File: src/rtl/id_ex_if.sv
// Decode->Execute boundary bundle: D-side inputs, registered E-side outputs and hazard controls.
// PERF_CNT_EN adds the BubbleCnt/LoadUseCnt counter outputs.
interface id_ex_if #(
    parameter int XLEN = 32
`ifdef PERF_CNT_EN
    ,
    parameter int PERF_W = 32
`endif
);
    logic            RegWriteD, MemWriteD, ALUSrcD, BranchD, JumpD;
    logic [1:0]      ResultSrcD;
    logic [2:0]      ALUControlD;
    logic [XLEN-1:0] RD1D, RD2D, ImmExtD, PCD, PCPlus4D;
    logic [4:0]      Rs1D, Rs2D, RdD;
    logic            PCSrcE;

    logic            RegWriteE, MemWriteE, ALUSrcE, BranchE, JumpE;
    logic [1:0]      ResultSrcE;
    logic [2:0]      ALUControlE;
    logic [XLEN-1:0] RD1E, RD2E, ImmExtE, PCE, PCPlus4E;
    logic [4:0]      Rs1E, Rs2E, RdE;
    logic            ValidE, StallF, StallD, FlushD, FlushE;
`ifdef PERF_CNT_EN
    logic [PERF_W-1:0] BubbleCnt, LoadUseCnt;
`endif

    modport master (
        output RegWriteD, MemWriteD, ResultSrcD, ALUControlD, ALUSrcD, BranchD, JumpD,
               RD1D, RD2D, ImmExtD, PCD, PCPlus4D, Rs1D, Rs2D, RdD, PCSrcE,
        input  RegWriteE, MemWriteE, ResultSrcE, ALUControlE, ALUSrcE, BranchE, JumpE,
               RD1E, RD2E, ImmExtE, PCE, PCPlus4E, Rs1E, Rs2E, RdE,
               ValidE, StallF, StallD, FlushD, FlushE
`ifdef PERF_CNT_EN
        , input BubbleCnt, LoadUseCnt
`endif
    );

    modport slave (
        input  RegWriteD, MemWriteD, ResultSrcD, ALUControlD, ALUSrcD, BranchD, JumpD,
               RD1D, RD2D, ImmExtD, PCD, PCPlus4D, Rs1D, Rs2D, RdD, PCSrcE,
        output RegWriteE, MemWriteE, ResultSrcE, ALUControlE, ALUSrcE, BranchE, JumpE,
               RD1E, RD2E, ImmExtE, PCE, PCPlus4E, Rs1E, Rs2E, RdE,
               ValidE, StallF, StallD, FlushD, FlushE
`ifdef PERF_CNT_EN
        , output BubbleCnt, LoadUseCnt
`endif
    );
endinterface

File: src/rtl/id_ex_stage.sv
// Decode->Execute pipeline register with local load-use detection and F/D/E stall/flush control.
// Defining PERF_CNT_EN adds saturating BubbleCnt and LoadUseCnt counters.
module id_ex_stage #(
    parameter int XLEN = 32
`ifdef PERF_CNT_EN
    ,
    parameter int PERF_W = 32
`endif
) (
    input logic    clk,
    input logic    rst,
    id_ex_if.slave bus
);
    typedef struct packed {
        logic            reg_write;
        logic            mem_write;
        logic [1:0]      result_src;
        logic [2:0]      alu_control;
        logic            alu_src;
        logic            branch;
        logic            jump;
        logic [XLEN-1:0] rd1;
        logic [XLEN-1:0] rd2;
        logic [XLEN-1:0] imm_ext;
        logic [XLEN-1:0] pc;
        logic [XLEN-1:0] pc_plus4;
        logic [4:0]      rs1;
        logic [4:0]      rs2;
        logic [4:0]      rd;
        logic            valid;
    } e_stage_t;

    e_stage_t d_s;
    e_stage_t e_r;
    logic     lw_stall_s;
    logic     stall_s;
    logic     flush_e_s;

    // Hazard detection: a valid load in E writing a nonzero rd read by D forces one bubble
    always_comb begin
        lw_stall_s = (e_r.result_src == 2'b01) && e_r.valid && (e_r.rd != 5'd0) &&
                     ((e_r.rd == bus.Rs1D) || (e_r.rd == bus.Rs2D));
        stall_s    = lw_stall_s && !bus.PCSrcE;
        flush_e_s  = lw_stall_s || bus.PCSrcE;
    end

    // Gather the decode-stage fields into the next E record
    always_comb begin
        d_s.reg_write   = bus.RegWriteD;
        d_s.mem_write   = bus.MemWriteD;
        d_s.result_src  = bus.ResultSrcD;
        d_s.alu_control = bus.ALUControlD;
        d_s.alu_src     = bus.ALUSrcD;
        d_s.branch      = bus.BranchD;
        d_s.jump        = bus.JumpD;
        d_s.rd1         = bus.RD1D;
        d_s.rd2         = bus.RD2D;
        d_s.imm_ext     = bus.ImmExtD;
        d_s.pc          = bus.PCD;
        d_s.pc_plus4    = bus.PCPlus4D;
        d_s.rs1         = bus.Rs1D;
        d_s.rs2         = bus.Rs2D;
        d_s.rd          = bus.RdD;
        d_s.valid       = 1'b1;
    end

    // E register: a flush loads an all-zero bubble so its RdE can never match a source
    always_ff @(posedge clk or posedge rst) begin
        if (rst) begin
            e_r <= '0;
        end else if (flush_e_s) begin
            e_r <= '0;
        end else begin
            e_r <= d_s;
        end
    end

    assign bus.RegWriteE   = e_r.reg_write;
    assign bus.MemWriteE   = e_r.mem_write;
    assign bus.ResultSrcE  = e_r.result_src;
    assign bus.ALUControlE = e_r.alu_control;
    assign bus.ALUSrcE     = e_r.alu_src;
    assign bus.BranchE     = e_r.branch;
    assign bus.JumpE       = e_r.jump;
    assign bus.RD1E        = e_r.rd1;
    assign bus.RD2E        = e_r.rd2;
    assign bus.ImmExtE     = e_r.imm_ext;
    assign bus.PCE         = e_r.pc;
    assign bus.PCPlus4E    = e_r.pc_plus4;
    assign bus.Rs1E        = e_r.rs1;
    assign bus.Rs2E        = e_r.rs2;
    assign bus.RdE         = e_r.rd;
    assign bus.ValidE      = e_r.valid;
    assign bus.StallF      = stall_s;
    assign bus.StallD      = stall_s;
    assign bus.FlushD      = bus.PCSrcE;
    assign bus.FlushE      = flush_e_s;

`ifdef PERF_CNT_EN
    logic [PERF_W-1:0] bubble_cnt_r;
    logic [PERF_W-1:0] load_use_cnt_r;

    function automatic logic [PERF_W-1:0] sat_inc(input logic [PERF_W-1:0] v);
        if (v == {PERF_W{1'b1}}) begin
            return v;
        end else begin
            return v + {{(PERF_W-1){1'b0}}, 1'b1};
        end
    endfunction

    // Saturating event counters: bubbles inserted and load-use stalls taken
    always_ff @(posedge clk or posedge rst) begin
        if (rst) begin
            bubble_cnt_r   <= '0;
            load_use_cnt_r <= '0;
        end else begin
            if (flush_e_s) begin
                bubble_cnt_r <= sat_inc(bubble_cnt_r);
            end
            if (stall_s) begin
                load_use_cnt_r <= sat_inc(load_use_cnt_r);
            end
        end
    end

    assign bus.BubbleCnt  = bubble_cnt_r;
    assign bus.LoadUseCnt = load_use_cnt_r;
`endif
endmodule
File: src/flat_wrapper.sv
// flat-port wrapper written by rule: the top's interface ports become plain ports
module id_ex_stage_flat 
#(
    parameter int XLEN = 32

)
  (clk, rst, bus_RegWriteD, bus_MemWriteD, bus_ResultSrcD, bus_ALUControlD, bus_ALUSrcD, bus_BranchD, bus_JumpD, bus_RD1D, bus_RD2D, bus_ImmExtD, bus_PCD, bus_PCPlus4D, bus_Rs1D, bus_Rs2D, bus_RdD, bus_PCSrcE, bus_RegWriteE, bus_MemWriteE, bus_ResultSrcE, bus_ALUControlE, bus_ALUSrcE, bus_BranchE, bus_JumpE, bus_RD1E, bus_RD2E, bus_ImmExtE, bus_PCE, bus_PCPlus4E, bus_Rs1E, bus_Rs2E, bus_RdE, bus_ValidE, bus_StallF, bus_StallD, bus_FlushD, bus_FlushE);
  id_ex_if #(.XLEN(XLEN)) bus_i ();
  input logic clk;
  input logic rst;
  input wire logic [$bits(bus_i.RegWriteD)-1:0] bus_RegWriteD;
  input wire logic [$bits(bus_i.MemWriteD)-1:0] bus_MemWriteD;
  input wire logic [$bits(bus_i.ResultSrcD)-1:0] bus_ResultSrcD;
  input wire logic [$bits(bus_i.ALUControlD)-1:0] bus_ALUControlD;
  input wire logic [$bits(bus_i.ALUSrcD)-1:0] bus_ALUSrcD;
  input wire logic [$bits(bus_i.BranchD)-1:0] bus_BranchD;
  input wire logic [$bits(bus_i.JumpD)-1:0] bus_JumpD;
  input wire logic [$bits(bus_i.RD1D)-1:0] bus_RD1D;
  input wire logic [$bits(bus_i.RD2D)-1:0] bus_RD2D;
  input wire logic [$bits(bus_i.ImmExtD)-1:0] bus_ImmExtD;
  input wire logic [$bits(bus_i.PCD)-1:0] bus_PCD;
  input wire logic [$bits(bus_i.PCPlus4D)-1:0] bus_PCPlus4D;
  input wire logic [$bits(bus_i.Rs1D)-1:0] bus_Rs1D;
  input wire logic [$bits(bus_i.Rs2D)-1:0] bus_Rs2D;
  input wire logic [$bits(bus_i.RdD)-1:0] bus_RdD;
  input wire logic [$bits(bus_i.PCSrcE)-1:0] bus_PCSrcE;
  output wire logic [$bits(bus_i.RegWriteE)-1:0] bus_RegWriteE;
  output wire logic [$bits(bus_i.MemWriteE)-1:0] bus_MemWriteE;
  output wire logic [$bits(bus_i.ResultSrcE)-1:0] bus_ResultSrcE;
  output wire logic [$bits(bus_i.ALUControlE)-1:0] bus_ALUControlE;
  output wire logic [$bits(bus_i.ALUSrcE)-1:0] bus_ALUSrcE;
  output wire logic [$bits(bus_i.BranchE)-1:0] bus_BranchE;
  output wire logic [$bits(bus_i.JumpE)-1:0] bus_JumpE;
  output wire logic [$bits(bus_i.RD1E)-1:0] bus_RD1E;
  output wire logic [$bits(bus_i.RD2E)-1:0] bus_RD2E;
  output wire logic [$bits(bus_i.ImmExtE)-1:0] bus_ImmExtE;
  output wire logic [$bits(bus_i.PCE)-1:0] bus_PCE;
  output wire logic [$bits(bus_i.PCPlus4E)-1:0] bus_PCPlus4E;
  output wire logic [$bits(bus_i.Rs1E)-1:0] bus_Rs1E;
  output wire logic [$bits(bus_i.Rs2E)-1:0] bus_Rs2E;
  output wire logic [$bits(bus_i.RdE)-1:0] bus_RdE;
  output wire logic [$bits(bus_i.ValidE)-1:0] bus_ValidE;
  output wire logic [$bits(bus_i.StallF)-1:0] bus_StallF;
  output wire logic [$bits(bus_i.StallD)-1:0] bus_StallD;
  output wire logic [$bits(bus_i.FlushD)-1:0] bus_FlushD;
  output wire logic [$bits(bus_i.FlushE)-1:0] bus_FlushE;
  assign bus_i.RegWriteD = bus_RegWriteD;
  assign bus_i.MemWriteD = bus_MemWriteD;
  assign bus_i.ResultSrcD = bus_ResultSrcD;
  assign bus_i.ALUControlD = bus_ALUControlD;
  assign bus_i.ALUSrcD = bus_ALUSrcD;
  assign bus_i.BranchD = bus_BranchD;
  assign bus_i.JumpD = bus_JumpD;
  assign bus_i.RD1D = bus_RD1D;
  assign bus_i.RD2D = bus_RD2D;
  assign bus_i.ImmExtD = bus_ImmExtD;
  assign bus_i.PCD = bus_PCD;
  assign bus_i.PCPlus4D = bus_PCPlus4D;
  assign bus_i.Rs1D = bus_Rs1D;
  assign bus_i.Rs2D = bus_Rs2D;
  assign bus_i.RdD = bus_RdD;
  assign bus_i.PCSrcE = bus_PCSrcE;
  assign bus_RegWriteE = bus_i.RegWriteE;
  assign bus_MemWriteE = bus_i.MemWriteE;
  assign bus_ResultSrcE = bus_i.ResultSrcE;
  assign bus_ALUControlE = bus_i.ALUControlE;
  assign bus_ALUSrcE = bus_i.ALUSrcE;
  assign bus_BranchE = bus_i.BranchE;
  assign bus_JumpE = bus_i.JumpE;
  assign bus_RD1E = bus_i.RD1E;
  assign bus_RD2E = bus_i.RD2E;
  assign bus_ImmExtE = bus_i.ImmExtE;
  assign bus_PCE = bus_i.PCE;
  assign bus_PCPlus4E = bus_i.PCPlus4E;
  assign bus_Rs1E = bus_i.Rs1E;
  assign bus_Rs2E = bus_i.Rs2E;
  assign bus_RdE = bus_i.RdE;
  assign bus_ValidE = bus_i.ValidE;
  assign bus_StallF = bus_i.StallF;
  assign bus_StallD = bus_i.StallD;
  assign bus_FlushD = bus_i.FlushD;
  assign bus_FlushE = bus_i.FlushE;
  id_ex_stage #(.XLEN(XLEN)) u_core (.clk(clk), .rst(rst), .bus(bus_i));
endmodule
File: config.mk
export PLATFORM = asap7
export DESIGN_NAME = id_ex_stage_flat
export DESIGN_NICKNAME = d
export VERILOG_FILES = /design/src/rtl/id_ex_if.sv /design/src/rtl/id_ex_stage.sv /design/src/flat_wrapper.sv
export SDC_FILE = /design/constraint.sdc
export NUM_CORES = 1
export LEC_CHECK = 0
export BUFFER_PORTS_ARGS = -buffer_cell BUFx2_ASAP7_75t_R
export CAP_MARGIN = 20
export CORE_UTILIZATION = 40
export CORNER = BC
export DETAILED_ROUTE_END_ITERATION = 8
export PLACE_DENSITY = 0.74
export REMOVE_ABC_BUFFERS = 1
export SETUP_SLACK_MARGIN = 2.0
export SLEW_MARGIN = 20
export SYNTH_ARGS = -nofsm -noshare
export SYNTH_HDL_FRONTEND = slang
export SYNTH_SLANG_ARGS = --single-unit
File: constraint.sdc
# times in ps, capacitances in fF
create_clock -name clk -period 1015 [get_ports clk]
set_clock_uncertainty 5 [all_clocks]
set_input_delay 50.75 -clock clk [delete_from_list [all_inputs] [get_ports clk]]
set_output_delay 50.75 -clock clk [all_outputs]
set_load 3 [all_outputs]
Word level (Yosys, flattened, before mapping):

Index checks and enable logic that the tools add are counted.

* equal/unequal tests: 3
* multiplexer cells: 1
* reductions and logical operators: 8

Operator list (count)
* 186-bit 2-to-1 mux: 1
* 5-bit == test: 2
* 5-bit nonzero test: 1
* 1-bit logical AND: 4
* 2-bit by 1-bit == test with 1-bit output, second input constant: 1
* 1-bit logical OR: 2
* 1-bit logical NOT: 1

* register bits after elaboration: 186
* input bits: 188
* output and inout port bits: 190
* word-level logic and storage cells: 28

Depth between registers and ports, before layout:

Gate-level depths: netlist of the first run.

* depth in word-level cells: 6
* mapped depth: 7

Least setup slack after synthesis of the first run:

Ideal clock, no wire load.

* kind: reg-to-output
* start point: reg u_core.e_r (netlist bit u_core.bus.RdE[2])
* end point: out bus_StallF
* arrival time: 201.4 ps
* data required time: 959.2 ps
* setup slack: 757.9 ps
* stages on the path, launching flop included: 8
* path buffers: 3
* path through: DFFASRHQNx1 XNOR2x2 OR5x1 AO21x1 BUFx6f BUFx2 NOR2x1 BUFx2

* cells in the longest elaborated chain, start to end: 4

RTL lines
* start: declaration: line id_ex_stage.sv:34 `e_stage_t e_r;`
* start signal: assignment: line id_ex_stage.sv:74 `e_r <= d_s;`
* 5-bit == test / 5-bit nonzero test (equally long branches): line id_ex_stage.sv:42, id_ex_stage.sv:41
* 1-bit logical OR / 1-bit logical AND (equally long branches): line id_ex_stage.sv:42, id_ex_stage.sv:41
* 1-bit logical AND (*): line id_ex_stage.sv:41 `lw_stall_s = (e_r.result_src == 2'b01) && e_r.valid && (e_r.rd != 5'd0) &&`
* 1-bit logical AND (*): line id_ex_stage.sv:43 `stall_s = lw_stall_s && !bus.PCSrcE;`
* end: declaration: line flat_wrapper.sv:43 `output wire logic [$bits(bus_i.StallF)-1:0] bus_StallF;`

Mark *: on every way between the ends. The rest lies on a longest branch, timed or not.

Worst setup path in the final report of the first run:

Same ends and word-level chain as after synthesis.

==> results of run 1 <==
-- critical path, delay by kind of cell, from the launching register on --
kind                      cells  cell delay (ps)
DFF                           1               53
and+or+nand+nor               2               63
xor gates and xnor gates      1               30
buffers and inverters         3              101
AOI/OAI and AO/OA             1               59
-- cell type report --
cell class,instances,area [um^2],share of cell area [%]
clock buffers,20,3.791,2.354
tie cells,186,8.136,5.052
clock inverters,12,2.624,1.630
flip-flops and latches,186,70.51,43.78
well taps,116,3.383,2.100
multi-input cells,203,18.78,11.66
inverters,188,8.281,5.142
repair buffers,609,45.55,28.28
-- synth_stat cells --
master | instances | area (um^2)
AO21x1_ASAP7_75t_R | 1 | 0.08748
NOR2x1_ASAP7_75t_R | 1 | 0.08748
AND2x2_ASAP7_75t_R | 1 | 0.08748
BUFx12f_ASAP7_75t_R | 1 | 0.2624
BUFx2_ASAP7_75t_R | 28 | 2.041
XNOR2x2_ASAP7_75t_R | 10 | 1.604
NAND2x1_ASAP7_75t_R | 1 | 0.08748
INVx1_ASAP7_75t_R | 188 | 8.223
OR4x1_ASAP7_75t_R | 1 | 0.1021
OR5x1_ASAP7_75t_R | 2 | 0.2333
AND3x1_ASAP7_75t_R | 173 | 15.13
BUFx6f_ASAP7_75t_R | 14 | 2.041
AND5x1_ASAP7_75t_R | 1 | 0.1166
TIEHIx1_ASAP7_75t_R | 1 | 0.04374
DFFASRHQNx1_ASAP7_75t_R | 186 | 70.51
AND3x2_ASAP7_75t_R | 12 | 1.225
-- stage by stage --
step / hold slack (ps) / std cells / cell area (um^2)
after floorplan: 44.54 / 763 / 105.6
after global placement: 57.01 / 1259 / 137.0
after detailed placement: 48.86 / 1262 / 137.9
after CTS: 0.3092 / 1481 / 158.0
after global routing: -0.1100 / 1520 / 161.1
final: 2.253 / 1520 / 161.1
-- cells by family (layout without fill, tap and decap cells) --
family,Yosys count,after routing,synth area share [%]
buf+inv,231,829,12.34
simple gates,192,192,16.76
flops,186,186,69.20
xor+xnor,10,10,1.574
other cells,1,186,0.04293
compound gates,1,1,0.08586
-- path summary, 6_finish.rpt --
kind	startpoint	to	cells after the start
min in group asynchronous	rst	u_core.bus.RD1E[28]$_DFF_PP0_	4
max in group asynchronous	rst	u_core.bus.PCE[15]$_DFF_PP0_	6
worst max-delay path	u_core.bus.RdE[2]$_DFF_PP0_	bus_StallF	7
worst min register to register	u_core.bus.ValidE$_DFF_PP0_	u_core.bus.Rs1E[1]$_DFF_PP0_	3
worst max register to register	u_core.bus.RdE[2]$_DFF_PP0_	u_core.bus.RD1E[0]$_DFF_PP0_	6
worst min-delay path	bus_PCD[4]	u_core.bus.PCE[4]$_DFF_PP0_	3
-- flip-flops by register name, indices dropped and copies added, names as in the netlist, 3 cells and up --
signal                  flops
u_core.bus.ImmExtE         32
u_core.bus.PCPlus4E        32
u_core.bus.ALUControlE      3
u_core.bus.Rs1E             5
u_core.bus.RdE              5
u_core.bus.RD2E            32
u_core.bus.Rs2E             5
u_core.bus.RD1E            32
u_core.bus.PCE             32
-- power groups by stage --
stage / sequential, W / clock, W / combinational (W)
floorplan: 0.000219 / 0 / 0.0000589
global placement: 0.000217 / 0 / 0.0000900
detailed placement: 0.000217 / 0 / 0.0000916
CTS: 0.000213 / 0.000233 / 0.000108
global route: 0.000213 / 0.000241 / 0.000117
finish: 0.000213 / 0.000230 / 0.000112
-- routing by layer --
layer	routed length (um)	vias up	share of wire, %
M3	1416	750	51
M4	376	253	14
M7	0	-	0
M6	0	0	0
M5	223	0	8.0
M1	-	3193	-
M2	759	4284	27
==> impl_metrics.csv, run 1 <==
group,metric,value,unit
clock_tree,cts.repair_timing.setup_buffer_count,0,
flow_run,timing.max_cap.violations,0,
logic_synthesis,synthesis.area,101.9,um^2
placed_design,finalWeightedCongestion,0.5632,
pwr,vdd_ir_drop_max,0.001454,V
detailed_routing,post-route-drc-count,0,
cells_and_area,post_route_cells_drive_above_1_share,47.51,%
worst_setup_path,crit_type,"register to output port",
detailed_routing,number_of_design_rule_violations_left_by_the_first_detailed_router_iteration,172,
worst_setup_path,critical_path.startpoint_type,"register",
logic_synthesis,yosys_register_bits,186,
grt,grtUsageTotal,9.911,%
detailed_routing,routed-via-count,8480,
grt,gr-total-overflow,0,
clock_tree,inserted_clock_buffers,17,
detailed_routing,wire_per_inst,1.826,um
worst_setup_path,worst-endpoint-required,959,ps
sta,final_hold_viol_count,0,
die,die_area,322.5,um^2
worst_setup_path,crit_path_capture_type,"output port",
status,outcome,"complete, no violations",
placed_design,io_buffer_count,377,
sta,slew_viol_final,0,
worst_setup_path,path_cells,"XNOR2x2 -> OR5x1 -> AO21x2 -> BUFx6f -> BUFx16f -> NOR2x1 -> BUFx2",
clock_tree,cts_buffer_depth,2,
sta,final-setup-viol-count,0,
worst_hold_path,worst_hold_path_type,"input pin to register",
die,rows,58,
cells_and_area,mostFrequentLayoutCell,"BUFx2_ASAP7_75t_R",
worst_setup_path,crit_fanout,80,
pwr,reported_net_switching_power,0.0001768,W
grt,grt_first_pass_wirelength,4107,um
clock_tree,clock_sinks,186,
grt,top_usage_layer,"M3",
worst_setup_path,crit_arrival,480,ps
detailed_routing,avgViaCountPerCell,5.579,
die,die_height,17.96,um
clock_tree,cts_resized,0,
clock_tree,ctsRootBufferMaster,"BUFx4_ASAP7_75t_R",
logic_synthesis,ys_warn_count,1,
grt,grt_max_degree,122,
pwr,power.density_cell_area,3450,nW/um^2
sta,timing.setup.tns,0,ps
cells_and_area,most-common-layout-cells,"BUFx2_ASAP7_75t_R (603), INVx1_ASAP7_75t_R (186), DFFASRHQNx1_ASAP7_75t_R (186), TIEHIx1_ASAP7_75t_R (186), AND3x1_ASAP7_75t_R (173)",
clock_tree,cts_hold_repair_buffers,187,
pwr,design_power_total,0.0005556,W
pwr,share_clk_of_total_power,41.5,%
grt,first_global_vias,8303,
die,die_width,17.96,um
pwr,power.static_leakage,73.13,nW
pwr,cell_internal_pwr,0.0003787,W
die,ios,378,
pwr,fraction_of_power_spent_switching_nets,31.82,%
sta,timing.final.ws_setup,479.3,ps
grt,groute.layer.m2.usage,18.55,%
detailed_routing,route.final.wire_length,2776,um
cells_and_area,n_fill_cell,1120,
sta,final_period_minus_worst_setup_slack,535.7,ps
sta,grt_setup_unrepaired,"false",
logic_synthesis,synthesis.instances,621,
worst_setup_path,ff2ff_setup_slack,605,ps
sta,tightest_slew,221.9,ps
logic_synthesis,post_synth_num_cell_types,16,
pwr,pwr-share-comb,20.2,%
worst_setup_path,critical-path-max-stage-delay,59,ps
clock_tree,cts_tree,"built",
grt,grt.m4_usage,4.961,%
die,floorplan.initialDensity,40.84,%
cells_and_area,synthToLayoutAreaGrowth,58.07,%
grt,m3_usage,20.45,%
logic_synthesis,synth.yosys.seq_area_share,69.20,%
sta,fmax,1867,MHz
placed_design,placement.setup.worst_slack,628.4,ps
clock_tree,insertion_delay,62,ps
placed_design,sum_of_net_half_perimeters_after_detailed_placement,1917,um
clock_tree,clock_tree.htree_level_count,4,
sta,worst_slew_margin_rel,30.67,%
clock_tree,clk_pin_slew_worst_paths,17,ps
detailed_routing,drt-pass1-iter-count,4,
pwr,seq_power_share,38.3,%
logic_synthesis,syn_area_per_cell,0.1641,um^2
sta,layout_worst_path_cycle_share,52.77,%
die,core_region_area,249.5,um^2
worst_setup_path,slowest_stage,"AO21x2_ASAP7_75t_R",
detailed_routing,ant_nets,0,
cells_and_area,layout.nets,1579,
cells_and_area,antennaDiodeCount,0,
cells_and_area,finalCoreUtilization,64.56,%
(Power assumes the default switching activity.)
==> inputs of run 2 (changes only) <==
==> constraint.sdc (replaced) <==
# times in ps, capacitances in fF
create_clock -name clk -period 500 [get_ports clk]
set_clock_uncertainty 5 [all_clocks]
set_input_delay 25 -clock clk [delete_from_list [all_inputs] [get_ports clk]]
set_output_delay 25 -clock clk [all_outputs]
set_load 3 [all_outputs]
==> run 2 against run 1 <==
Effect of this change: die area is the same; largest cell class is now buffers; via count rose by 22%; register-to-register slack worse by 430 ps; the run now ends with negative hold slack unresolved; sequential share of layout area fell by 6.0 points; critical path type unchanged.
==> impl_metrics.csv, run 2 (same netlist as run 1, synthesis figures left out) <==
group,metric,value,unit
worst_setup_path,rr_endpoint,"u_core.bus.RD2E[17]$_DFF_PP0_",
placed_design,finalWeightedCongestion,0.5660,
detailed_routing,route.final.wire_length,3417,um
clock_tree,inserted_clock_buffers,17,
grt,grt_max_degree,93,
die,die_height,17.96,um
grt,gr-total-overflow,0,
clock_tree,clock_tree.htree_level_count,4,
placed_design,placed_cell_area,138.4,um^2
cells_and_area,most-common-layout-cells,"BUFx2_ASAP7_75t_R (951), INVx1_ASAP7_75t_R (186), DFFASRHQNx1_ASAP7_75t_R (186), TIEHIx1_ASAP7_75t_R (186), AND3x1_ASAP7_75t_R (173)",
die,die_area,322.5,um^2
cells_and_area,antennaDiodeCount,0,
detailed_routing,number_of_design_rule_violations_left_by_the_first_detailed_router_iteration,226,
grt,grtUsageTotal,10.55,%
worst_setup_path,worst_setup_path_endpoint,"bus_FlushE",
status,outcome,"finished, violations left",
worst_setup_path,cp-startpoint,"u_core.bus.RdE[3]$_DFF_PP0_",
sta,timing.setup.tns,0,ps
detailed_routing,avgViaCountPerCell,5.541,
worst_setup_path,crit_path_capture_type,"output port",
worst_setup_path,crit_fanout,32,
pwr,power.density_cell_area,6333,nW/um^2
cells_and_area,finalCoreUtilization,74.86,%
sta,hold_slack,-1.061,ps
sta,layout_worst_path_cycle_share,70.05,%
die,core_region_area,249.5,um^2
clock_tree,cts_tree,"built",
grt,grt_first_pass_wirelength,4328,um
worst_setup_path,ff2ff_path_depth,6,
worst_setup_path,crit_type,"register to output port",
detailed_routing,post-route-drc-count,0,
cells_and_area,n_fill_cell,942,
clock_tree,clock_sinks,186,
cells_and_area,post-route-cell-area,186.8,um^2
sta,slew_viol_final,0,
grt,first_global_vias,8632,
worst_setup_path,crit_arrival,320,ps
detailed_routing,routed-via-count,10360,
sta,final_period_minus_worst_setup_slack,350.3,ps
pwr,power.static_leakage,88.13,nW
sta,worst_slew_margin_rel,26.37,%
clock_tree,cts_buffer_depth,2,
flow_run,timing.max_cap.violations,0,
detailed_routing,wire_per_inst,1.827,um
clock_tree,cts_resized,0,
clock_tree,insertion_delay,62,ps
cells_and_area,layout.nets,1930,
sta,fmax,2855,MHz
worst_setup_path,ff2ff_setup_slack,171,ps
worst_hold_path,worst_hold_path_type,"input pin to register",
status,violations,"negative hold slack",
sta,final-setup-viol-count,0,
detailed_routing,drt-pass1-iter-count,4,
placed_design,sum_of_net_half_perimeters_after_detailed_placement,1941,um
worst_setup_path,critical_path.startpoint_type,"register",
die,die_width,17.96,um
sta,tightest_slew,235.6,ps
clock_tree,ctsRootBufferMaster,"BUFx4_ASAP7_75t_R",
cells_and_area,mostFrequentLayoutCell,"BUFx2_ASAP7_75t_R",
worst_setup_path,worst-endpoint-required,470,ps
die,floorplan.initialDensity,40.84,%
worst_setup_path,r2r-start,"u_core.bus.RdE[3]$_DFF_PP0_",
clock_tree,clk_pin_slew_worst_paths,17,ps
die,ios,378,
detailed_routing,ant_nets,0,
cells_and_area,post_route_cells_drive_above_1_share,57.98,%
pwr,vdd_ir_drop_max,0.003908,V
die,rows,58,
sta,final_hold_viol_count,2,
placed_design,io_buffer_count,377,
cells_and_area,synthToLayoutAreaGrowth,83.30,%
sta,grt_setup_unrepaired,"false",
[run 2: cell types whose count changed in the layout (fill, tap and decap cells not counted)]
cell / before / now
INVx5_ASAP7_75t_R: 6 / 4
BUFx6f_ASAP7_75t_R: 2 / 4
BUFx8_ASAP7_75t_R: 2 / 0
CKINVDCx6p67_ASAP7_75t_R: 3 / 4
INVx3_ASAP7_75t_R: 2 / 3
BUFx2_ASAP7_75t_R: 603 / 951
BUFx16f_ASAP7_75t_R: 4 / 3
CKINVDCx5p33_ASAP7_75t_R: 1 / 4
CKINVDCx8_ASAP7_75t_R: 2 / 0
BUFx3_ASAP7_75t_R: 1 / 3
[run 2: cell type report]
cell class | instances | area (um^2) | share of cell area [%]
timing repair buffer | 960 | 71.06 | 38.05
multi-input combinational | 203 | 18.78 | 10.06
sequential | 186 | 70.51 | 37.75
clock inverter | 13 | 3.164 | 1.694
tie | 186 | 8.136 | 4.356
tap | 116 | 3.383 | 1.811
clock buffer | 18 | 3.441 | 1.842
inverter | 188 | 8.281 | 4.434
[run 2: worst min-delay path by stage]
stage                          startpoint                          endpoint  slack, ps  cells after the start
after floorplan               bus_Rs1D[0]      u_core.bus.Rs1E[0]$_DFF_PP0_         19                      1
after global placement      bus_RegWriteD    u_core.bus.RegWriteE$_DFF_PP0_         31                      2
after detailed placement  bus_ImmExtD[12]  u_core.bus.ImmExtE[12]$_DFF_PP0_         31                      2
after CTS                 bus_ImmExtD[10]  u_core.bus.ImmExtE[10]$_DFF_PP0_        -36                      2
after global routing      bus_PCPlus4D[8]  u_core.bus.PCPlus4E[8]$_DFF_PP0_         -3                      5
final                         bus_RD1D[9]      u_core.bus.RD1E[9]$_DFF_PP0_         -1                      5
[run 2: layer usage]
metal / vias up / global-route usage [%] / routed length [um]
M1: 3894 / - / -
M2: 5258 / 18.87 / 839
M3: 942 / 21.50 / 1845
M4: 264 / 5.701 / 471
M5: 2 / 6.194 / 261
M6: 2 / 0 / 0
M7: - / 0 / 0
[run 2: power breakdown]
group | leakage, nW | switching (W) | internal (W) | total [W]
clock | 4.46 | 0.000243 | 0.000215 | 0.000458
sequential | 20.5 | 0.0000109 | 0.000422 | 0.000433
combinational | 63.2 | 0.000132 | 0.000160 | 0.000292
total | 88.1 | 0.000386 | 0.000797 | 0.00118
[run 2: critical path, stage by stage, from the launching register on]
cell and delay, ps:
DFFASRHQNx1_ASAP7_75t_R 53, XNOR2x2_ASAP7_75t_R 29, OR5x1_ASAP7_75t_R 32, AO21x2_ASAP7_75t_R 44, BUFx3_ASAP7_75t_R 43, NAND2x1_ASAP7_75t_R 16, BUFx2_ASAP7_75t_R 21
[run 2: timing repair]
action,CTS,global route
setup endpoints to repair,0,0
hold buffers,261,312
endpoints found under the hold margin,271,266
setup buffers,0,0
[run 2: per-stage QoR]
stage | hold slack, ps | cells | total power [W] | setup WS [ps]
after global placement | 31.35 | 1263 | 0.0006241 | 227.9
after CTS | -36.22 | 1558 | 0.001120 | 159.6
after detailed placement | 31.46 | 1266 | 0.0006274 | 228.5
after global routing | -2.721 | 1870 | 0.001212 | 140.0
final | -1.061 | 1870 | 0.001183 | 149.7
after floorplan | 18.79 | 763 | 0.0005633 | -53.59
==> inputs of run 3 (changes only) <==
==> constraint.sdc (replaced) <==
# times in ps, capacitances in fF
create_clock -name clk -period 360 [get_ports clk]
set_clock_uncertainty 5 [all_clocks]
set_input_delay 18 -clock clk [delete_from_list [all_inputs] [get_ports clk]]
set_output_delay 18 -clock clk [all_outputs]
set_load 3 [all_outputs]
==> run 3 against run 2 <==
Effect of this change: the flow still finishes with violations (negative hold slack); die area unchanged; combinational power increased by 39%; cell count increased by 0.11%; sequential share of layout area increased by 0.15 points; worst setup slack got worse by 120 ps; routed wire length increased by 2.0%; clock power increased by 38%; sequential power increased by 39%; final area decreased by 0.39%; global-route usage increased by 0.14 points; core utilization decreased by 0.29 points; power increased by 39%; critical path type unchanged; critical endpoint is now bus_StallF; largest power group unchanged.
==> impl_metrics.csv, run 3 (same netlist as run 1, synthesis figures left out) <==
group,metric,value,unit
status,outcome,"finished, violations left",
status,violations,"negative hold slack",
sta,fmax,3034,MHz
detailed_routing,number_of_design_rule_violations_left_by_the_first_detailed_router_iteration,237,
cells_and_area,most-common-layout-cells,"BUFx2_ASAP7_75t_R (952), INVx1_ASAP7_75t_R (186), DFFASRHQNx1_ASAP7_75t_R (186), TIEHIx1_ASAP7_75t_R (186), AND3x1_ASAP7_75t_R (173)",
detailed_routing,routed-via-count,10490,
pwr,power.static_leakage,88.78,nW
sta,timing.setup.tns,0,ps
pwr,seq_power_share,36.6,%
pwr,vdd_ir_drop_max,0.004870,V
sta,final_hold_viol_count,166,
clock_tree,clk_pin_slew_worst_paths,19,ps
placed_design,io_buffer_count,377,
worst_setup_path,crit_type,"register to output port",
grt,grt_first_pass_wirelength,4357,um
sta,final_period_minus_worst_setup_slack,329.6,ps
die,die_area,322.5,um^2
flow_run,timing.max_cap.violations,0,
sta,tightest_slew,174.8,ps
cells_and_area,post_route_cells_drive_above_1_share,58.03,%
sta,grt_setup_unrepaired,"false",
sta,timing.final.ws_setup,30.39,ps
clock_tree,ctsRootBufferMaster,"BUFx4_ASAP7_75t_R",
sta,slew_viol_final,0,
grt,first_global_vias,8785,
placed_design,finalWeightedCongestion,0.5587,
die,die_width,17.96,um
worst_hold_path,worst_hold_path_type,"input pin to register",
placed_design,sum_of_net_half_perimeters_after_detailed_placement,1936,um
cells_and_area,synthToLayoutAreaGrowth,82.58,%
die,ios,378,
worst_setup_path,worst-endpoint-required,337,ps
cells_and_area,n_fill_cell,995,
sta,final-setup-viol-count,0,
clock_tree,clock_sinks,186,
sta,worst_slew_margin_rel,45.39,%
clock_tree,inserted_clock_buffers,17,
pwr,pwr-share-comb,24.7,%
cells_and_area,mostFrequentLayoutCell,"BUFx2_ASAP7_75t_R",
detailed_routing,route.final.wire_length,3484,um
worst_setup_path,crit_arrival,307,ps
detailed_routing,avgViaCountPerCell,5.604,
cells_and_area,layout.nets,1932,
die,core_region_area,249.5,um^2
grt,gr-total-overflow,0,
die,rows,58,
sta,layout_worst_path_cycle_share,91.56,%
clock_tree,insertion_delay,62,ps
detailed_routing,ant_nets,0,
worst_setup_path,crit_fanout,29,
pwr,share_clk_of_total_power,38.6,%
sta,hold_slack,-7.767,ps
clock_tree,clock_tree.htree_level_count,4,
clock_tree,cts_tree,"built",
pwr,cell_internal_pwr,0.001113,W
cells_and_area,antennaDiodeCount,0,
pwr,reported_net_switching_power,0.0005269,W
worst_setup_path,crit_path_capture_type,"output port",
detailed_routing,drt-pass1-iter-count,4,
detailed_routing,wire_per_inst,1.861,um
clock_tree,cts_buffer_depth,2,
detailed_routing,post-route-drc-count,0,
placed_design,placement.setup.worst_slack,100.0,ps
pwr,power.density_cell_area,8815,nW/um^2
grt,grt_max_degree,83,
grt,grtUsageTotal,10.68,%
die,die_height,17.96,um
pwr,design_power_total,0.001640,W
pwr,fraction_of_power_spent_switching_nets,32.13,%
worst_setup_path,critical_path.startpoint_type,"register",
die,floorplan.initialDensity,40.84,%
## run 3: critical path: stages (launching register included)
cell and delay, ps:
DFFASRHQNx1_ASAP7_75t_R 53, XNOR2x2_ASAP7_75t_R 30, OR5x1_ASAP7_75t_R 32, AO21x2_ASAP7_75t_R 42
BUFx3_ASAP7_75t_R 43, NOR2x1_ASAP7_75t_R 18, BUFx2_ASAP7_75t_R 21
## run 3: worst paths after layout
kind | slack [ps] | end | cells past startpoint | from
worst max register to register | 44 | u_core.bus.ImmExtE[3]$_DFF_PP0_ | 6 | u_core.bus.RdE[2]$_DFF_PP0_
max in group asynchronous | 264 | u_core.bus.ImmExtE[14]$_DFF_PP0_ | 7 | rst
worst min-delay path | -8 | u_core.bus.PCE[31]$_DFF_PP0_ | 5 | bus_PCD[31]
worst min register to register | 123 | u_core.bus.Rs1E[2]$_DFF_PP0_ | 4 | u_core.bus.ValidE$_DFF_PP0_
worst max-delay path | 30 | bus_StallF | 6 | u_core.bus.RdE[2]$_DFF_PP0_
min in group asynchronous | 6 | u_core.bus.PCPlus4E[25]$_DFF_PP0_ | 6 | rst
## run 3: metal layers
metal / wire [um] / global-route usage, %
M2: 879 / 18.78
M3: 1876 / 23.09
M4: 445 / 5.337
M5: 282 / 5.303
M6: 0 / 0
M7: 0 / 0
## run 3: power groups by stage
stage               Sequential [W]  Clock, W  Combinational, W
floorplan                 0.000616         0          0.000166
global placement          0.000612         0          0.000254
detailed placement        0.000613         0          0.000257
CTS                       0.000600  0.000634          0.000319
global route              0.000602  0.000656          0.000421
finish                    0.000601  0.000634          0.000405
## run 3: what timing repair did
action | CTS | global route
hold endpoints to repair | 215 | 212
hold buffers | 261 | 313
setup buffers | 0 | 0
resized for setup | 0 | 0
## run 3: cell type report
class | count | area (um^2) | share of cell area, %
multi-input combinational | 203 | 18.78 | 10.09
tie | 186 | 8.136 | 4.373
inverter | 188 | 8.281 | 4.452
sequential | 186 | 70.51 | 37.90
timing repair buffer | 962 | 71.17 | 38.26
clock inverter | 12 | 2.158 | 1.160
clock buffer | 19 | 3.616 | 1.944
tap | 116 | 3.383 | 1.818
## run 3: metrics by stage
stage / util [%] / instance area (um^2) / cells / hold WS (ps)
after floorplan: - / 105.6 / 763 / 11.79
after global placement: 55.35 / 138.1 / 1266 / 24.23
after detailed placement: 55.48 / 138.4 / 1267 / 24.44
after CTS: 65.42 / 163.2 / 1559 / -43.00
after global routing: 74.57 / 186.0 / 1872 / -10.30
final: 74.57 / 186.0 / 1872 / -7.767
